## config.mk

```make
export PLATFORM = asap7
export DESIGN_NAME = dp_cmd_sequencer_flat
export DESIGN_NICKNAME = d
export VERILOG_FILES = /design/src/rtl/dp_cmd_sequencer_if.sv /design/src/rtl/dp_cmd_sequencer.sv /design/src/flat_wrapper.sv
export SDC_FILE = /design/constraint.sdc
export NUM_CORES = 1
export LEC_CHECK = 0
export BUFFER_PORTS_ARGS = -buffer_cell BUFx2_ASAP7_75t_R
export CAP_MARGIN = 0
export CORE_UTILIZATION = 40
export CORNER = BC
export DETAILED_ROUTE_END_ITERATION = 8
export PLACE_DENSITY = 0.67
export REMOVE_ABC_BUFFERS = 1
export SLEW_MARGIN = 20
export SYNTH_ARGS = -nofsm -noshare
export SYNTH_HDL_FRONTEND = slang
export SYNTH_SLANG_ARGS = --single-unit
```

## constraint.sdc

```tcl
# times in ps, capacitances in fF
create_clock -name clk -period 565 [get_ports clk]
set_clock_uncertainty 10 [all_clocks]
set_input_delay 113 -clock clk [delete_from_list [all_inputs] [get_ports clk]]
set_output_delay 113 -clock clk [all_outputs]
set_load 1 [all_outputs]
```

## src/rtl/dp_cmd_sequencer_if.sv

```systemverilog
`default_nettype none
// ============================================================================
//  Module   : dp_cmd_sequencer_if
//  Purpose  : Bundles the command handshake and every datapath control
//             output of dp_cmd_sequencer.
//  Ports    : cmd/cmd_valid/cmd_ready  - command handshake
//             in_select_a/b            - operand mux selects
//             aluin_reg_en, opcode     - operand bank enable, ALU operation
//             nvalid_data              - low only while the ALU executes
//             memRead, memWrite        - memory strobes
//             selmux2, aluout_reg_en   - result mux select, result bank enable
//             p_error, done            - per-command completion pulses
//             busy, level              - activity flag, FIFO occupancy
//  Modports : master - command source / datapath side
//             slave  - the sequencer
//  Revision : 1.0  initial release
// ============================================================================
interface dp_cmd_sequencer_if #(
    parameter int DEPTH = 4,
    parameter int CW    = 7
);
    logic [CW-1:0]            cmd;
    logic                     cmd_valid;
    logic                     cmd_ready;
    logic [1:0]               in_select_a;
    logic [1:0]               in_select_b;
    logic                     aluin_reg_en;
    logic [2:0]               opcode;
    logic                     nvalid_data;
    logic                     memRead;
    logic                     memWrite;
    logic                     selmux2;
    logic                     aluout_reg_en;
    logic                     p_error;
    logic                     done;
    logic                     busy;
    logic [$clog2(DEPTH):0]   level;

    modport master (
        output cmd, cmd_valid,
        input  cmd_ready, in_select_a, in_select_b, aluin_reg_en, opcode,
               nvalid_data, memRead, memWrite, selmux2, aluout_reg_en,
               p_error, done, busy, level
    );

    modport slave (
        input  cmd, cmd_valid,
        output cmd_ready, in_select_a, in_select_b, aluin_reg_en, opcode,
               nvalid_data, memRead, memWrite, selmux2, aluout_reg_en,
               p_error, done, busy, level
    );
endinterface
`default_nettype wire

```

## src/rtl/dp_cmd_sequencer.sv

```systemverilog
`default_nettype none
// ============================================================================
//  Module   : dp_cmd_sequencer
//  Purpose  : Queues 7-bit datapath commands in a circular FIFO and plays
//             each one out as a fixed multi-cycle sequence of datapath
//             enables/selects. Commands run back-to-back while queued.
//  Ports    : clk  - rising-edge clock
//             rst  - synchronous, active-low reset
//             bus  - dp_cmd_sequencer_if.slave (handshake + datapath controls)
//  Command  : [6:4] op (0-5 ALU, 6 MEM_RD, 7 MEM_WR), [3:2] sel_a, [1:0] sel_b
//  Revision : 1.0  initial release
// ============================================================================
module dp_cmd_sequencer #(
    parameter int DEPTH = 4,   // power of two, >= 2
    parameter int CW    = 7
) (
    input  wire logic          clk,
    input  wire logic          rst,
    dp_cmd_sequencer_if.slave  bus
);
    localparam int         c_PTR_W     = $clog2(DEPTH);
    localparam int         c_LVL_W     = $clog2(DEPTH) + 1;
    localparam logic [2:0] c_OP_MEM_RD = 3'd6;
    localparam logic [2:0] c_OP_MEM_WR = 3'd7;
    localparam logic [1:0] c_SEL_BAD   = 2'd3;

    typedef enum logic [2:0] {
        S_IDLE = 3'd0,
        S_LOAD = 3'd1,
        S_EXEC = 3'd2,
        S_MEM  = 3'd3,
        S_WB   = 3'd4,
        S_ERR  = 3'd5
    } state_t;

    state_t               r_state;
    state_t               w_state_nxt;
    logic [CW-1:0]        r_mem [DEPTH];
    logic [c_PTR_W-1:0]   r_wr_ptr;
    logic [c_PTR_W-1:0]   r_rd_ptr;
    logic [c_LVL_W-1:0]   r_level;
    logic [CW-1:0]        r_cmd;

    logic                 w_full;
    logic                 w_ready;
    logic                 w_push;
    logic                 w_pop;
    logic [CW-1:0]        w_head;
    logic                 w_head_illegal;
    logic [2:0]           w_op;
    logic                 w_op_is_alu;

    logic [1:0]           w_sel_a;
    logic [1:0]           w_sel_b;
    logic                 w_aluin_en;
    logic [2:0]           w_opcode;
    logic                 w_nvalid;
    logic                 w_mem_rd;
    logic                 w_mem_wr;
    logic                 w_selmux2;
    logic                 w_aluout_en;
    logic                 w_perr;
    logic                 w_done;

    assign w_full  = (r_level == c_LVL_W'(DEPTH));
    assign w_ready = !w_full && rst;
    assign w_push  = bus.cmd_valid && w_ready;
    assign w_head  = r_mem[r_rd_ptr];

    // sel_a is used by every command; sel_b only matters for ALU ops.
    assign w_head_illegal = (w_head[3:2] == c_SEL_BAD) ||
                            ((w_head[6:4] < c_OP_MEM_RD) && (w_head[1:0] == c_SEL_BAD));

    assign w_op        = r_cmd[6:4];
    assign w_op_is_alu = (w_op < c_OP_MEM_RD);

    // Storage needs no reset: an entry is only read after it was pushed.
    always_ff @(posedge clk) begin
        if (w_push) begin
            r_mem[r_wr_ptr] <= bus.cmd;
        end
    end

    always_ff @(posedge clk) begin
        if (!rst) begin
            r_state  <= S_IDLE;
            r_wr_ptr <= '0;
            r_rd_ptr <= '0;
            r_level  <= '0;
            r_cmd    <= '0;
        end else begin
            r_state <= w_state_nxt;
            if (w_push) begin
                r_wr_ptr <= r_wr_ptr + c_PTR_W'(1);
            end
            if (w_pop) begin
                r_rd_ptr <= r_rd_ptr + c_PTR_W'(1);
                r_cmd    <= w_head;
            end
            case ({w_push, w_pop})
                2'b10:   r_level <= r_level + c_LVL_W'(1);
                2'b01:   r_level <= r_level - c_LVL_W'(1);
                default: r_level <= r_level;
            endcase
        end
    end

    always_comb begin
        w_state_nxt = r_state;
        w_pop       = 1'b0;
        w_sel_a     = 2'd0;
        w_sel_b     = 2'd0;
        w_aluin_en  = 1'b0;
        w_opcode    = 3'd0;
        w_nvalid    = 1'b1;
        w_mem_rd    = 1'b0;
        w_mem_wr    = 1'b0;
        w_selmux2   = 1'b0;
        w_aluout_en = 1'b0;
        w_perr      = 1'b0;
        w_done      = 1'b0;

        // Terminal states (WB, MEM_WR's MEM, ERR) chain straight into the
        // next queued command so there is no idle bubble between commands.
        case (r_state)
            S_IDLE: begin
                if (r_level != '0) begin
                    w_pop       = 1'b1;
                    w_state_nxt = w_head_illegal ? S_ERR : S_LOAD;
                end
            end
            S_LOAD: begin
                w_sel_a     = r_cmd[3:2];
                w_sel_b     = r_cmd[1:0];
                w_aluin_en  = 1'b1;
                w_state_nxt = w_op_is_alu ? S_EXEC : S_MEM;
            end
            S_EXEC: begin
                w_nvalid    = 1'b0;
                w_opcode    = w_op;
                w_state_nxt = S_WB;
            end
            S_MEM: begin
                if (w_op == c_OP_MEM_WR) begin
                    w_mem_wr = 1'b1;
                    w_done   = 1'b1;
                    if (r_level != '0) begin
                        w_pop       = 1'b1;
                        w_state_nxt = w_head_illegal ? S_ERR : S_LOAD;
                    end else begin
                        w_state_nxt = S_IDLE;
                    end
                end else begin
                    w_mem_rd    = 1'b1;
                    w_state_nxt = S_WB;
                end
            end
            S_WB, S_ERR: begin
                if (r_state == S_WB) begin
                    w_aluout_en = 1'b1;
                    w_selmux2   = (w_op == c_OP_MEM_RD);
                    w_mem_rd    = (w_op == c_OP_MEM_RD);
                    w_done      = 1'b1;
                end else begin
                    w_perr      = 1'b1;
                end
                if (r_level != '0) begin
                    w_pop       = 1'b1;
                    w_state_nxt = w_head_illegal ? S_ERR : S_LOAD;
                end else begin
                    w_state_nxt = S_IDLE;
                end
            end
            default: begin
                w_state_nxt = S_IDLE;
            end
        endcase
    end

    assign bus.cmd_ready     = w_ready;
    assign bus.in_select_a   = w_sel_a;
    assign bus.in_select_b   = w_sel_b;
    assign bus.aluin_reg_en  = w_aluin_en;
    assign bus.opcode        = w_opcode;
    assign bus.nvalid_data   = w_nvalid;
    assign bus.memRead       = w_mem_rd;
    assign bus.memWrite      = w_mem_wr;
    assign bus.selmux2       = w_selmux2;
    assign bus.aluout_reg_en = w_aluout_en;
    assign bus.p_error       = w_perr;
    assign bus.done          = w_done;
    assign bus.busy          = (r_state != S_IDLE) || (r_level != '0);
    assign bus.level         = r_level;
endmodule
`default_nettype wire

```

## src/flat_wrapper.sv

```systemverilog
// flat-port wrapper written by rule: the top's interface ports become plain ports
module dp_cmd_sequencer_flat 
#(
    parameter int DEPTH = 4,                        
    parameter int CW    = 7
)
  (clk, rst, bus_cmd, bus_cmd_valid, bus_cmd_ready, bus_in_select_a, bus_in_select_b, bus_aluin_reg_en, bus_opcode, bus_nvalid_data, bus_memRead, bus_memWrite, bus_selmux2, bus_aluout_reg_en, bus_p_error, bus_done, bus_busy, bus_level);
  dp_cmd_sequencer_if #(.DEPTH(DEPTH), .CW(CW)) bus_i ();
  input  wire logic clk;
  input  wire logic rst;
  input wire logic [$bits(bus_i.cmd)-1:0] bus_cmd;
  input wire logic [$bits(bus_i.cmd_valid)-1:0] bus_cmd_valid;
  output wire logic [$bits(bus_i.cmd_ready)-1:0] bus_cmd_ready;
  output wire logic [$bits(bus_i.in_select_a)-1:0] bus_in_select_a;
  output wire logic [$bits(bus_i.in_select_b)-1:0] bus_in_select_b;
  output wire logic [$bits(bus_i.aluin_reg_en)-1:0] bus_aluin_reg_en;
  output wire logic [$bits(bus_i.opcode)-1:0] bus_opcode;
  output wire logic [$bits(bus_i.nvalid_data)-1:0] bus_nvalid_data;
  output wire logic [$bits(bus_i.memRead)-1:0] bus_memRead;
  output wire logic [$bits(bus_i.memWrite)-1:0] bus_memWrite;
  output wire logic [$bits(bus_i.selmux2)-1:0] bus_selmux2;
  output wire logic [$bits(bus_i.aluout_reg_en)-1:0] bus_aluout_reg_en;
  output wire logic [$bits(bus_i.p_error)-1:0] bus_p_error;
  output wire logic [$bits(bus_i.done)-1:0] bus_done;
  output wire logic [$bits(bus_i.busy)-1:0] bus_busy;
  output wire logic [$bits(bus_i.level)-1:0] bus_level;
  assign bus_i.cmd = bus_cmd;
  assign bus_i.cmd_valid = bus_cmd_valid;
  assign bus_cmd_ready = bus_i.cmd_ready;
  assign bus_in_select_a = bus_i.in_select_a;
  assign bus_in_select_b = bus_i.in_select_b;
  assign bus_aluin_reg_en = bus_i.aluin_reg_en;
  assign bus_opcode = bus_i.opcode;
  assign bus_nvalid_data = bus_i.nvalid_data;
  assign bus_memRead = bus_i.memRead;
  assign bus_memWrite = bus_i.memWrite;
  assign bus_selmux2 = bus_i.selmux2;
  assign bus_aluout_reg_en = bus_i.aluout_reg_en;
  assign bus_p_error = bus_i.p_error;
  assign bus_done = bus_i.done;
  assign bus_busy = bus_i.busy;
  assign bus_level = bus_i.level;
  dp_cmd_sequencer #(.DEPTH(DEPTH), .CW(CW)) u_core (.clk(clk), .rst(rst), .bus(bus_i));
endmodule
```

# Word-level counts from Yosys, hierarchy flattened
# Memories as Yosys holds them, arrays and structs flattened. A register that Yosys moved wholly into a read port is not among the register bits.
# Index checks and enable logic that the tools add are counted.
totals:
  ff_bits: 17
  mem_bits_rw: 28
  inputBits: 10
  output_inout_bits: 20
  word_cells: 67
  n_memories: 1
classes:
  addsub: 4
  order_cmp: 2
  n_eq_ne: 13
  muxes: 30
  n_reduce_logical: 12
mem_list:
  columns: ["memory", "depth", "word_bits", "read_ports", "rd_clocked_by_memory_dff", "wr", "line", "text"]
  rows:
  - ["u_core.r_mem", 4, 7, 1, 1, 1, "dp_cmd_sequencer.sv:38", "logic [CW-1:0] r_mem [DEPTH];"]
ops:
  columns: ["cell", "count"]
  rows:
  - ["1-bit 2-to-1 mux", 16]
  - ["3-bit equality test (second input constant)", 5]
  - ["3-bit 2-to-1 mux", 5]
  - ["3-bit one-hot mux with 5 select lines", 1]
  - ["2-bit 2-to-1 mux", 4]
  - ["2-bit equality test (second input constant)", 3]
  - ["3-bit by 2-bit equality test with 1-bit output (second input constant)", 2]
  - ["3-bit < comparator (second input constant)", 2]
  - ["1-bit one-hot mux with 2 select lines", 3]
  - ["3-bit one-hot mux with 2 select lines", 1]
  - ["3-bit nonzero test", 2]
  - ["2-bit by 1-bit adder with 2-bit output (second input constant)", 2]
  - ["3-bit by 1-bit adder with 3-bit output (second input constant)", 1]
  - ["3-bit by 1-bit equality test with 1-bit output (second input constant)", 1]
  - ["1-bit logical AND", 3]
  - ["3-bit zero test", 1]
  - ["3-bit OR reduction", 1]
  - ["3-bit by 1-bit subtractor with 3-bit output (second input constant)", 1]
  - ["2-bit by 1-bit equality test with 1-bit output (second input constant)", 1]
  - ["1-bit logical OR", 2]
  - ["2-bit by 1-bit inequality test with 1-bit output (second input constant)", 1]
  - ["2-bit nonzero test", 1]
  - ["2-bit OR reduction", 1]
  - ["1-bit zero test", 1]

# Longest topological paths before layout
# Gate-level depths: netlist (run 1).
depth:
  word_depth: 7
  depth_mapped: 7

# Worst setup path before layout (run 1)
# OpenSTA, ideal clock, no wires.
synth_timing:
  path_kind: "input to output"
  from: "in rst"
  to: "out bus_cmd_ready"
  arrival_time_ps: 151.1
  setup_slack_ps: 290.9
  stages: 2
  n_path_buf: 1
  path_cell_list: "BUFx2 -> OA21x2"
synth_between:
  elab_chain_cells: 1
synth_rtl:
  columns: ["element", "line", "text"]
  rows:
  - ["start, declared", "flat_wrapper.sv:10", "input wire logic rst;"]
  - ["1-bit logical AND", "dp_cmd_sequencer.sv:66", "assign w_ready = !w_full && rst;"]
  - ["end, declared", "flat_wrapper.sv:13", "output wire logic [$bits(bus_i.cmd_ready)-1:0] bus_cmd_ready;"]
# Every way passes these cells.

# Worst setup path after layout (run 1)
layout_timing:
  from: "reg u_core.r_state[0]"
  to: "out bus_done"
layout_between:
  elab_chain_cells: 3
  elab_cells_between_ends: 6
  classes_between: "eq/ne: 3; mux: 2; reduce/logical: 1"
layout_rtl:
  columns: ["element", "line", "text"]
  rows:
  - ["start, declared", "dp_cmd_sequencer.sv:36", "state_t r_state;"]
  - ["start signal, assigned", "dp_cmd_sequencer.sv:92", "r_state <= w_state_nxt;"]
  - ["3-bit equality test (on tied branches)", "dp_cmd_sequencer.sv:125, dp_cmd_sequencer.sv:159", null]
  - ["1-bit 2-to-1 mux / 2-bit OR reduction (equally long branches)", "dp_cmd_sequencer.sv:159, dp_cmd_sequencer.sv:125", null]
  - ["1-bit one-hot mux with 2 select lines *", "dp_cmd_sequencer.sv:125", "case (r_state)"]
  - ["end, declared", "flat_wrapper.sv:24", "output wire logic [$bits(bus_i.done)-1:0] bus_done;"]
# Mark *: on every way between the ends. The rest lies on a longest branch, timed or not.

==> results of run 1 <==
sequential cells by signal, summed over array words and instances, names as in the netlist, named ones only:
name / count
u_core.r_rd_ptr: 2
u_core.bus.level: 3
u_core.r_wr_ptr: 2
u_core.r_mem: 28
u_core.r_state: 3
u_core.r_cmd: 7
worst min-delay path, delay by kind of cell, from the launching register on:
kind	cells	cell delay, ps
AO/OA/AOI/OAI	1	15
buffers and inverters	1	7
flip-flops	1	38
area by class of cell:
cell class              instances  area, um^2
fillers                       435        44.1
multi-input cells             176        17.0
flip-flops and latches         47        13.7
repair buffers                 29        2.11
well taps                      66        1.92
inverters                      29        1.28
clock buffers                   7       0.714
cells in the mapped netlist:
cell      number
NAND3x1        1
AO32x1         1
AO21x2         1
OR2x2          3
OR3x2          1
AO221x1        1
AND2x2         5
OA22x2         1
OA211x2       17
OR4x1          3
AOI21x1        2
NAND2x1       20
INVx2          1
XNOR2x2        2
BUFx4f         1
AOI221x1       1
INVx1         28
AND3x1         9
BUFx2          7
NOR2x1        34
OA21x2         6
BUFx6f         1
OAI22x1        1
OAI21x1        3
AND4x1         8
AO21x1        42
OR3x1          7
DFFHQNx1      47
BUFx3          7
AND3x2         6
XNOR2x1        1
cell usage in the layout, fill, tap and decap left out, types with 2 or more instances in the layout:
| cell type | instances |
|---|---|
| OR4x1 | 3 |
| OA211x2 | 17 |
| NOR2x1 | 34 |
| AND3x1 | 9 |
| AOI21x1 | 2 |
| AND3x2 | 6 |
| OA21x2 | 6 |
| AND4x1 | 8 |
| OR2x2 | 3 |
| INVx1 | 28 |
| BUFx2 | 34 |
| OAI21x1 | 3 |
| AO21x1 | 42 |
| NAND2x1 | 20 |
| XNOR2x2 | 2 |
| DFFHQNx1 | 47 |
| OR3x1 | 7 |
| AND2x2 | 5 |
worst paths after layout:
check                      from  cells past startpoint  slack (ps)                 end
max           u_core.r_state[0]                      5         240            bus_done
min reg2reg  u_core.r_mem[3][1]                      2          36  u_core.r_mem[3][1]
min          u_core.r_mem[3][1]                      2          36  u_core.r_mem[3][1]
max reg2reg                flop                      4         337   u_core.r_state[2]
metal layers:
metal  routed length, um  share of wire (%)  global-route usage (%)  vias to the layer above
M7                     0                  0                       0                        -
M6                     0                  0                       0                        0
M5                    11                2.0                    1.53                        0
M4                    42                7.5                    1.99                       14
M3                   246                 44                    10.5                       80
M2                   260                 46                    14.0                     1182
M1                     -                  -                       -                      942
power breakdown:
part           internal (mW)  switching, mW
clock network         0.0283         0.0392
registers              0.184         0.0406
logic                 0.0971         0.0774
total                  0.310          0.157
per-stage QoR:
step,cell area [um^2],worst slack [ps]
2_1_floorplan,32.0,308
3_3_place_gp,36.1,262
3_5_place_dp,36.1,260
4_1_cts,36.8,240
5_1_grt,36.8,233
6_report,36.8,240
logic make-up after synthesis:
kind of cell / count (synthesis) / synth area share, %
AOI/OAI and AO/OA: 76 / 23.1
xor gates and xnor gates: 3 / 1.48
buffers and inverters: 45 / 7.99
DFF: 47 / 41.0
and+or+nand+nor: 97 / 26.4
==> results.py, run 1 <==
metrics = {
    "cells_and_area": {
        "area_delta_synth_final_pct": 10.1,
        "instances_no_fill": 354,
        "diodes": 0,
        "finish.utilization_pct": 45.5,
        "fin_nets": 298,
        "drive_gt1_share_pct": 27.4,
    },
    "run_status": {
        "status": "completed",
    },
    "synth": {
        "yosysTopAreaCell": "DFFHQNx1",
        "synth_top_area_share_pct": 41.0,
        "synth_cell_type_count": 31,
        "yosysWarnings": 1,
        "netlist_area_um2": 33.4,
        "ys_seq_area_share_pct": 41.0,
        "ys_ff_latch": 47,
        "syn-instance-count": 268,
        "synth.area.top_cells": "DFFHQNx1 (41%), AO21x1 (11%), NOR2x1 (8.9%)",
        "avgSynthCellArea_um2": 0.125,
    },
    "setup_path": {
        "critical_path.max_stage_delay_ps": 56,
        "cp-start-kind": "flop",
        "crit_chain": "OR4x1 -> OR3x2 -> INVx2 -> OR2x2 -> BUFx2",
        "cp.required_ps": 442,
        "cpMaxStageDelayCell": "DFFHQNx1",
        "crit_buf_inv": 2,
        "setup.worst_path.end_class": "output pin",
        "criticalPathCategory": "flop to output pin",
        "cp_max_fo": 8,
        "crit_family": "simple AND/OR/NAND/NOR gates",
        "crit_arrival_ps": 202,
    },
    "power": {
        "powerDensity_nw_per_um2": 12700,
        "p_total_uw": 467,
        "leakagePower_nw": 21.9,
        "ir_worst_vdd_mv": 2.57,
    },
    "drt": {
        "wl_per_cell_um": 1.58,
        "initialDrtViolationCount": 57,
        "vias_per_cell": 6.27,
        "wl_um": 560,
        "first_pass_iters": 3,
        "drc": 0,
        "dr_total_vias": 2218,
        "ant_nets": 0,
    },
    "cts": {
        "cts_tree": "built",
        "postCtsHoldBufs": 0,
        "cts_num_sinks": 47,
        "cts-buffers-inserted": 5,
        "cts-htree-levels": 2,
        "path_clk_slew_ps": 30,
        "clockBufferDepth": 2,
        "cts_resized": 0,
        "cts_root_buf": "BUFx2",
        "worstSkewPairLatency_ps": 41,
        "cts_setup_buffers": 0,
    },
    "place": {
        "dp_cells": 347,
        "hpwl_um": 410,
        "gp_congestion": 0.518,
        "port_buffers": 29,
    },
    "timing": {
        "maxSlewViolCount": 0,
        "maxSlewHeadroom_pct": 46.3,
        "tightestPinTransition_ps": 172,
        "rsz0062_at_grt": "no",
        "setup_viol": 0,
        "finalHoldViolations": 0,
        "tns_ps": 0,
        "max_freq_ghz": 3.08,
        "hold_ws_ps": 36.4,
        "period_share_pct": 57.5,
        "finalCriticalPeriod_ps": 325,
    },
    "worst_hold_path": {
        "hp-class": "flop to flop",
    },
    "global_route": {
        "grt_pass1_wl_um": 925,
        "first_global_vias": 2036,
        "grt_max_degree": 29,
        "overflow": 0,
        "track_usage_pct": 5.72,
    },
    "floorplanning": {
        "rows": 33,
        "die_y_um": 11.1,
        "die_area_um2": 124,
        "die_width_um": 11.1,
        "io_pins": 30,
        "coreArea_um2": 80.8,
        "start_util_pct": 41.3,
    },
    "job": {
        "cap_violations": 0,
    },
}
Power figures use the tool's default switching activity.
==> inputs of run 2 (changes only) <==
==> constraint.sdc (replaced) <==
# times in ps, capacitances in fF
create_clock -name clk -period 310 [get_ports clk]
set_clock_uncertainty 10 [all_clocks]
set_input_delay 62 -clock clk [delete_from_list [all_inputs] [get_ports clk]]
set_output_delay 62 -clock clk [all_outputs]
set_load 1 [all_outputs]
==> run 2 against run 1 <==
Register-to-register slack worse by 250 ps. Flip-flop and latch count unchanged. Sequential power up 79%. Power up 78%. Critical path type unchanged. Largest cell class unchanged. Largest power group unchanged.
==> results.py, run 2 (synthesized netlist as in run 1, its figures left out) <==
metrics = {
    "cts": {
        "cts_tree": "built",
        "worstSkewPairLatency_ps": 42,
        "cts-htree-levels": 2,
        "cts_resized": 0,
        "cts-buffers-inserted": 5,
        "postCtsHoldBufs": 0,
        "cts_setup_buffers": 0,
        "path_clk_slew_ps": 33,
        "cts_root_buf": "BUFx2",
        "clockBufferDepth": 2,
        "cts_num_sinks": 47,
    },
    "place": {
        "pre_cts_slack_ps": 81.2,
        "port_buffers": 29,
        "hpwl_um": 410,
        "dp_cells": 349,
        "gp_congestion": 0.492,
        "dpl-instance-area_um2": 36.2,
    },
    "cells_and_area": {
        "diodes": 0,
        "top_regs": "u_core.r_mem (28), u_core.r_cmd (7)",
        "instances_no_fill": 357,
        "layout_common_cells": "DFFHQNx1 (47), AO21x1 (42), BUFx2 (35), NOR2x1 (34), INVx1 (28)",
        "drive_gt1_share_pct": 28.2,
        "largest_reg_flops": 28,
        "area_delta_synth_final_pct": 10.2,
        "fin_nets": 300,
        "regMostFlops": "u_core.r_mem",
        "final_area_um2": 36.8,
        "final_common_cell": "DFFHQNx1",
    },
    "global_route": {
        "m3_usage_pct": 10.4,
        "grt_pass1_wl_um": 912,
        "grt_max_degree": 29,
        "grtUsagem4_pct": 2.02,
        "track_usage_pct": 5.66,
        "first_global_vias": 2011,
        "busiest_layer": "M2",
        "grt.m2_usage_pct": 13.7,
        "overflow": 0,
    },
    "timing": {
        "setup_ws_ps": 36.1,
        "rsz0062_at_grt": "no",
        "max_freq_ghz": 3.65,
        "period_share_pct": 88.4,
        "setup_viol": 0,
        "maxSlewHeadroom_pct": 72.1,
        "tns_ps": 0,
        "finalHoldViolations": 0,
        "tightestPinTransition_ps": 89.3,
        "finalCriticalPeriod_ps": 274,
        "maxSlewViolCount": 0,
    },
    "power": {
        "combPwrFrac_pct": 39.0,
        "seqPwrFrac_pct": 48.4,
        "switching_share_pct": 34.9,
        "powerDensity_nw_per_um2": 22600,
        "intPower_uw": 542,
        "p_clk_share_pct": 12.6,
        "p_switching_uw": 291,
        "leakagePower_nw": 22.0,
        "ir_worst_vdd_mv": 4.19,
        "p_total_uw": 833,
    },
    "setup_path": {
        "path_depth": 5,
        "crit_chain": "INVx1 -> AND3x1 -> AND3x1 -> AO21x1 -> BUFx2",
        "cpMaxStageDelayCell": "DFFHQNx1",
        "crit_arrival_ps": 202,
        "crit_family": "flip-flops",
        "crit_buf_inv": 2,
        "criticalPathCategory": "flop to output pin",
        "crit_top_cell": "AND3x1",
        "cp-start-kind": "flop",
        "r2r_cells": 4,
        "cp_max_fo": 8,
        "setup.worst_path.end_class": "output pin",
        "cp.required_ps": 238,
        "critical_path.max_stage_delay_ps": 54,
    },
    "floorplanning": {
        "io_pins": 30,
        "rows": 33,
        "die_y_um": 11.1,
        "start_util_pct": 41.3,
        "coreArea_um2": 80.8,
        "die_width_um": 11.1,
        "die_area_um2": 124,
    },
    "worst_hold_path": {
        "hold_depth": 2,
        "hp-class": "input pin to flop",
    },
    "drt": {
        "first_pass_iters": 2,
        "drc": 0,
        "wl_per_cell_um": 1.58,
        "ant_nets": 0,
        "dr_total_vias": 2236,
        "wl_um": 563,
        "initialDrtViolationCount": 77,
        "vias_per_cell": 6.26,
    },
    "run_status": {
        "status": "completed",
    },
    "job": {
        "cap_violations": 0,
    },
}
## run 2: changes by cell type in the layout (fill, tap and decap cells not counted)
cell,before,now
INVx3,0,2
BUFx4f,1,0
BUFx12,1,0
BUFx2,34,35
BUFx3,0,2
## run 2: layer usage
metal  vias to the layer above  wire (um)
M5                           0         12
M7                           -          0
M4                          14         44
M1                         947          -
M6                           0          0
M2                        1182        252
M3                          93        253
## run 2: layout make-up
| cell class | instances | area [um^2] |
|---|---|---|
| tap | 66 | 1.92 |
| clock inverter | 2 | 0.146 |
| sequential | 47 | 13.7 |
| inverter | 29 | 1.28 |
| clock buffer | 6 | 0.437 |
| multi-input combinational | 176 | 17.0 |
| timing repair buffer | 31 | 2.29 |
| fill | 424 | 44.0 |
## run 2: worst register-to-register path: stages, from the launching register on
cell	delay, ps
DFFHQNx1	58
NAND2x1	23
OA211x2	38
AND3x1	60
OA21x2	30
## run 2: path summary, 6_finish.rpt
check                                          from                  to  slack [ps]
worst min register to register   u_core.r_mem[3][0]  u_core.r_mem[3][0]          36
worst max-delay path              u_core.r_state[2]         bus_memRead          36
worst max register to register  u_core.bus.level[0]  u_core.r_mem[0][0]          85
worst min-delay path                     bus_cmd[1]  u_core.r_mem[1][1]          23
## run 2: per-stage QoR
stage,hold WS (ps),util (%)
6_report,23.4,45.5
2_1_floorplan,33.6,-
3_3_place_gp,34.7,44.8
4_1_cts,22.8,45.5
3_5_place_dp,34.8,44.8
5_1_grt,21.4,45.5
## run 2: power by group through the flow
stage | sequential, mW | clock (mW) | combinational [mW]
floorplan | 0.412 | 0 | 0.273
global placement | 0.414 | 0 | 0.323
detailed placement | 0.413 | 0 | 0.324
CTS | 0.404 | 0.107 | 0.326
global route | 0.408 | 0.112 | 0.341
finish | 0.403 | 0.105 | 0.325
==> inputs of run 3 (changes only) <==
==> constraint.sdc (replaced) <==
# times in ps, capacitances in fF
create_clock -name clk -period 310 [get_ports clk]
set_clock_uncertainty 10 [all_clocks]
set_input_delay 62 -clock clk [delete_from_list [all_inputs] [get_ports clk]]
set_output_delay 62 -clock clk [all_outputs]
set_load 0.5 [all_outputs]
==> run 3 against run 2 <==
Core utilization grew 0.20 points. Non-clock buffer count is the same. Global-route usage grew 0.097 points. Design area grew 0.44%. Wire length grew 0.18%.
==> results.py, run 3 (synthesized netlist as in run 1, its figures left out) <==
metrics = {
    "floorplanning": {
        "io_pins": 30,
        "die_area_um2": 124,
        "die_y_um": 11.1,
        "start_util_pct": 41.3,
        "rows": 33,
        "coreArea_um2": 80.8,
        "die_width_um": 11.1,
    },
    "cells_and_area": {
        "diodes": 0,
        "regMostFlops": "u_core.r_mem",
        "fin_nets": 300,
        "final_common_cell": "DFFHQNx1",
        "largest_reg_flops": 28,
        "drive_gt1_share_pct": 28.2,
        "area_delta_synth_final_pct": 10.7,
        "seq_area_um2": 13.7,
        "final_area_um2": 37.0,
        "layout_common_cells": "DFFHQNx1 (47), AO21x1 (42), BUFx2 (36), NOR2x1 (34), INVx1 (28)",
        "multi_input_area_um2": 17.0,
        "fill_cells": 428,
        "top_regs": "u_core.r_mem (28), u_core.r_cmd (7)",
    },
    "timing": {
        "max_freq_ghz": 3.69,
        "period_share_pct": 87.4,
        "rsz0062_at_grt": "no",
        "maxSlewHeadroom_pct": 72.5,
        "hold_ws_ps": 25.1,
        "setup_viol": 0,
        "tns_ps": 0,
        "finalHoldViolations": 0,
        "tightestPinTransition_ps": 87.9,
        "maxSlewViolCount": 0,
        "finalCriticalPeriod_ps": 271,
    },
    "setup_path": {
        "critical_path.max_stage_delay_ps": 55,
        "cp_max_fo": 8,
        "criticalPathCategory": "flop to output pin",
        "crit_family": "flip-flops",
        "cp-start-kind": "flop",
        "crit_buf_inv": 3,
        "r2r_slack_ps": 84,
        "critical_path.reg2reg.startpoint": "u_core.r_state[2]",
        "crit_chain": "INVx1 -> OR3x2 -> INVx2 -> OR2x2 -> BUFx2",
        "r2r_cells": 5,
        "cpMaxStageDelayCell": "DFFHQNx1",
        "cp.required_ps": 238,
        "setup.worst_path.end_class": "output pin",
        "rr_endpoint": "u_core.r_rd_ptr[1]",
        "crit_arrival_ps": 199,
    },
    "place": {
        "dpl-instance-area_um2": 36.2,
        "port_buffers": 29,
        "gp_congestion": 0.493,
        "hpwl_um": 415,
    },
    "drt": {
        "ant_nets": 0,
        "drc": 0,
        "wl_um": 564,
        "first_pass_iters": 2,
        "vias_per_cell": 6.30,
        "wl_per_cell_um": 1.58,
        "dr_total_vias": 2250,
        "initialDrtViolationCount": 83,
    },
    "worst_hold_path": {
        "whs_endpoint": "u_core.r_mem[1][0]",
        "hp-start": "bus_cmd[0]",
        "hp-class": "input pin to flop",
        "hold_depth": 2,
    },
    "cts": {
        "cts-buffers-inserted": 5,
        "cts_root_buf": "BUFx2",
        "cts-htree-levels": 2,
        "cts_setup_buffers": 0,
        "worstSkewPairLatency_ps": 41,
        "clockBufferDepth": 2,
        "postCtsHoldBufs": 0,
        "cts_num_sinks": 47,
        "path_clk_slew_ps": 30,
        "cts_resized": 0,
        "cts_tree": "built",
    },
    "global_route": {
        "grt_pass1_wl_um": 933,
        "overflow": 0,
        "first_global_vias": 2066,
        "track_usage_pct": 5.76,
        "grt_max_degree": 29,
    },
    "power": {
        "leakagePower_nw": 22.1,
        "ir_worst_vdd_mv": 4.62,
        "powerDensity_nw_per_um2": 22900,
    },
    "job": {
        "cap_violations": 0,
    },
    "run_status": {
        "status": "completed",
    },
}
-- run 3: where the power goes --
part	switching [mW]	internal [mW]
clock network	0.0705	0.0519
logic	0.145	0.177
registers	0.0679	0.336
-- run 3: how the worst max path moves through the flow --
stage                            from  cells past startpoint  slack, ps            endpoint
floorplan           u_core.r_state[0]                      5         97                flop
global placement        bus_cmd_valid                      5         83  u_core.r_mem[0][0]
detailed placement      bus_cmd_valid                      5         81  u_core.r_mem[0][0]
CTS                 u_core.r_state[2]                      5         39         bus_memRead
global route        u_core.r_state[2]                      5         32         bus_memRead
finish              u_core.r_state[2]                      5         39            bus_done
-- run 3: final cells by class --
class | count | share of cell area, %
inverter | 29 | 3.47
timing repair buffer | 31 | 6.19
clock buffer | 8 | 2.01
tap | 66 | 5.21
multi-input combinational | 176 | 46.1
sequential | 47 | 37.1
-- run 3: metrics by stage --
stage / cells / total power [mW] / util, % / setup WS [ps]
after floorplan: 252 / 0.682 / - / 97.4
after global placement: 349 / 0.733 / 44.8 / 82.6
after detailed placement: 349 / 0.735 / 44.8 / 81.4
after CTS: 357 / 0.850 / 45.7 / 38.9
after global routing: 357 / 0.878 / 45.7 / 31.5
final: 357 / 0.848 / 45.7 / 39.2
-- run 3: worst register-to-register path, stage delays in order, from the launching register on --
cell      delay (ps)
DFFHQNx1          55
INVx1             28
OR3x2             39
AO21x2            46
OAI21x1           19
AND3x2            23
-- run 3: per-layer routing --
| metal | up-vias | wire [um] | global-route usage [%] |
|---|---|---|---|
| M7 | - | 0 | 0 |
| M3 | 100 | 254 | 10.9 |
| M2 | 1190 | 245 | 13.6 |
| M1 | 948 | - | - |
| M6 | 0 | 0 | 0 |
| M5 | 0 | 11 | 1.53 |
| M4 | 12 | 52 | 2.06 |
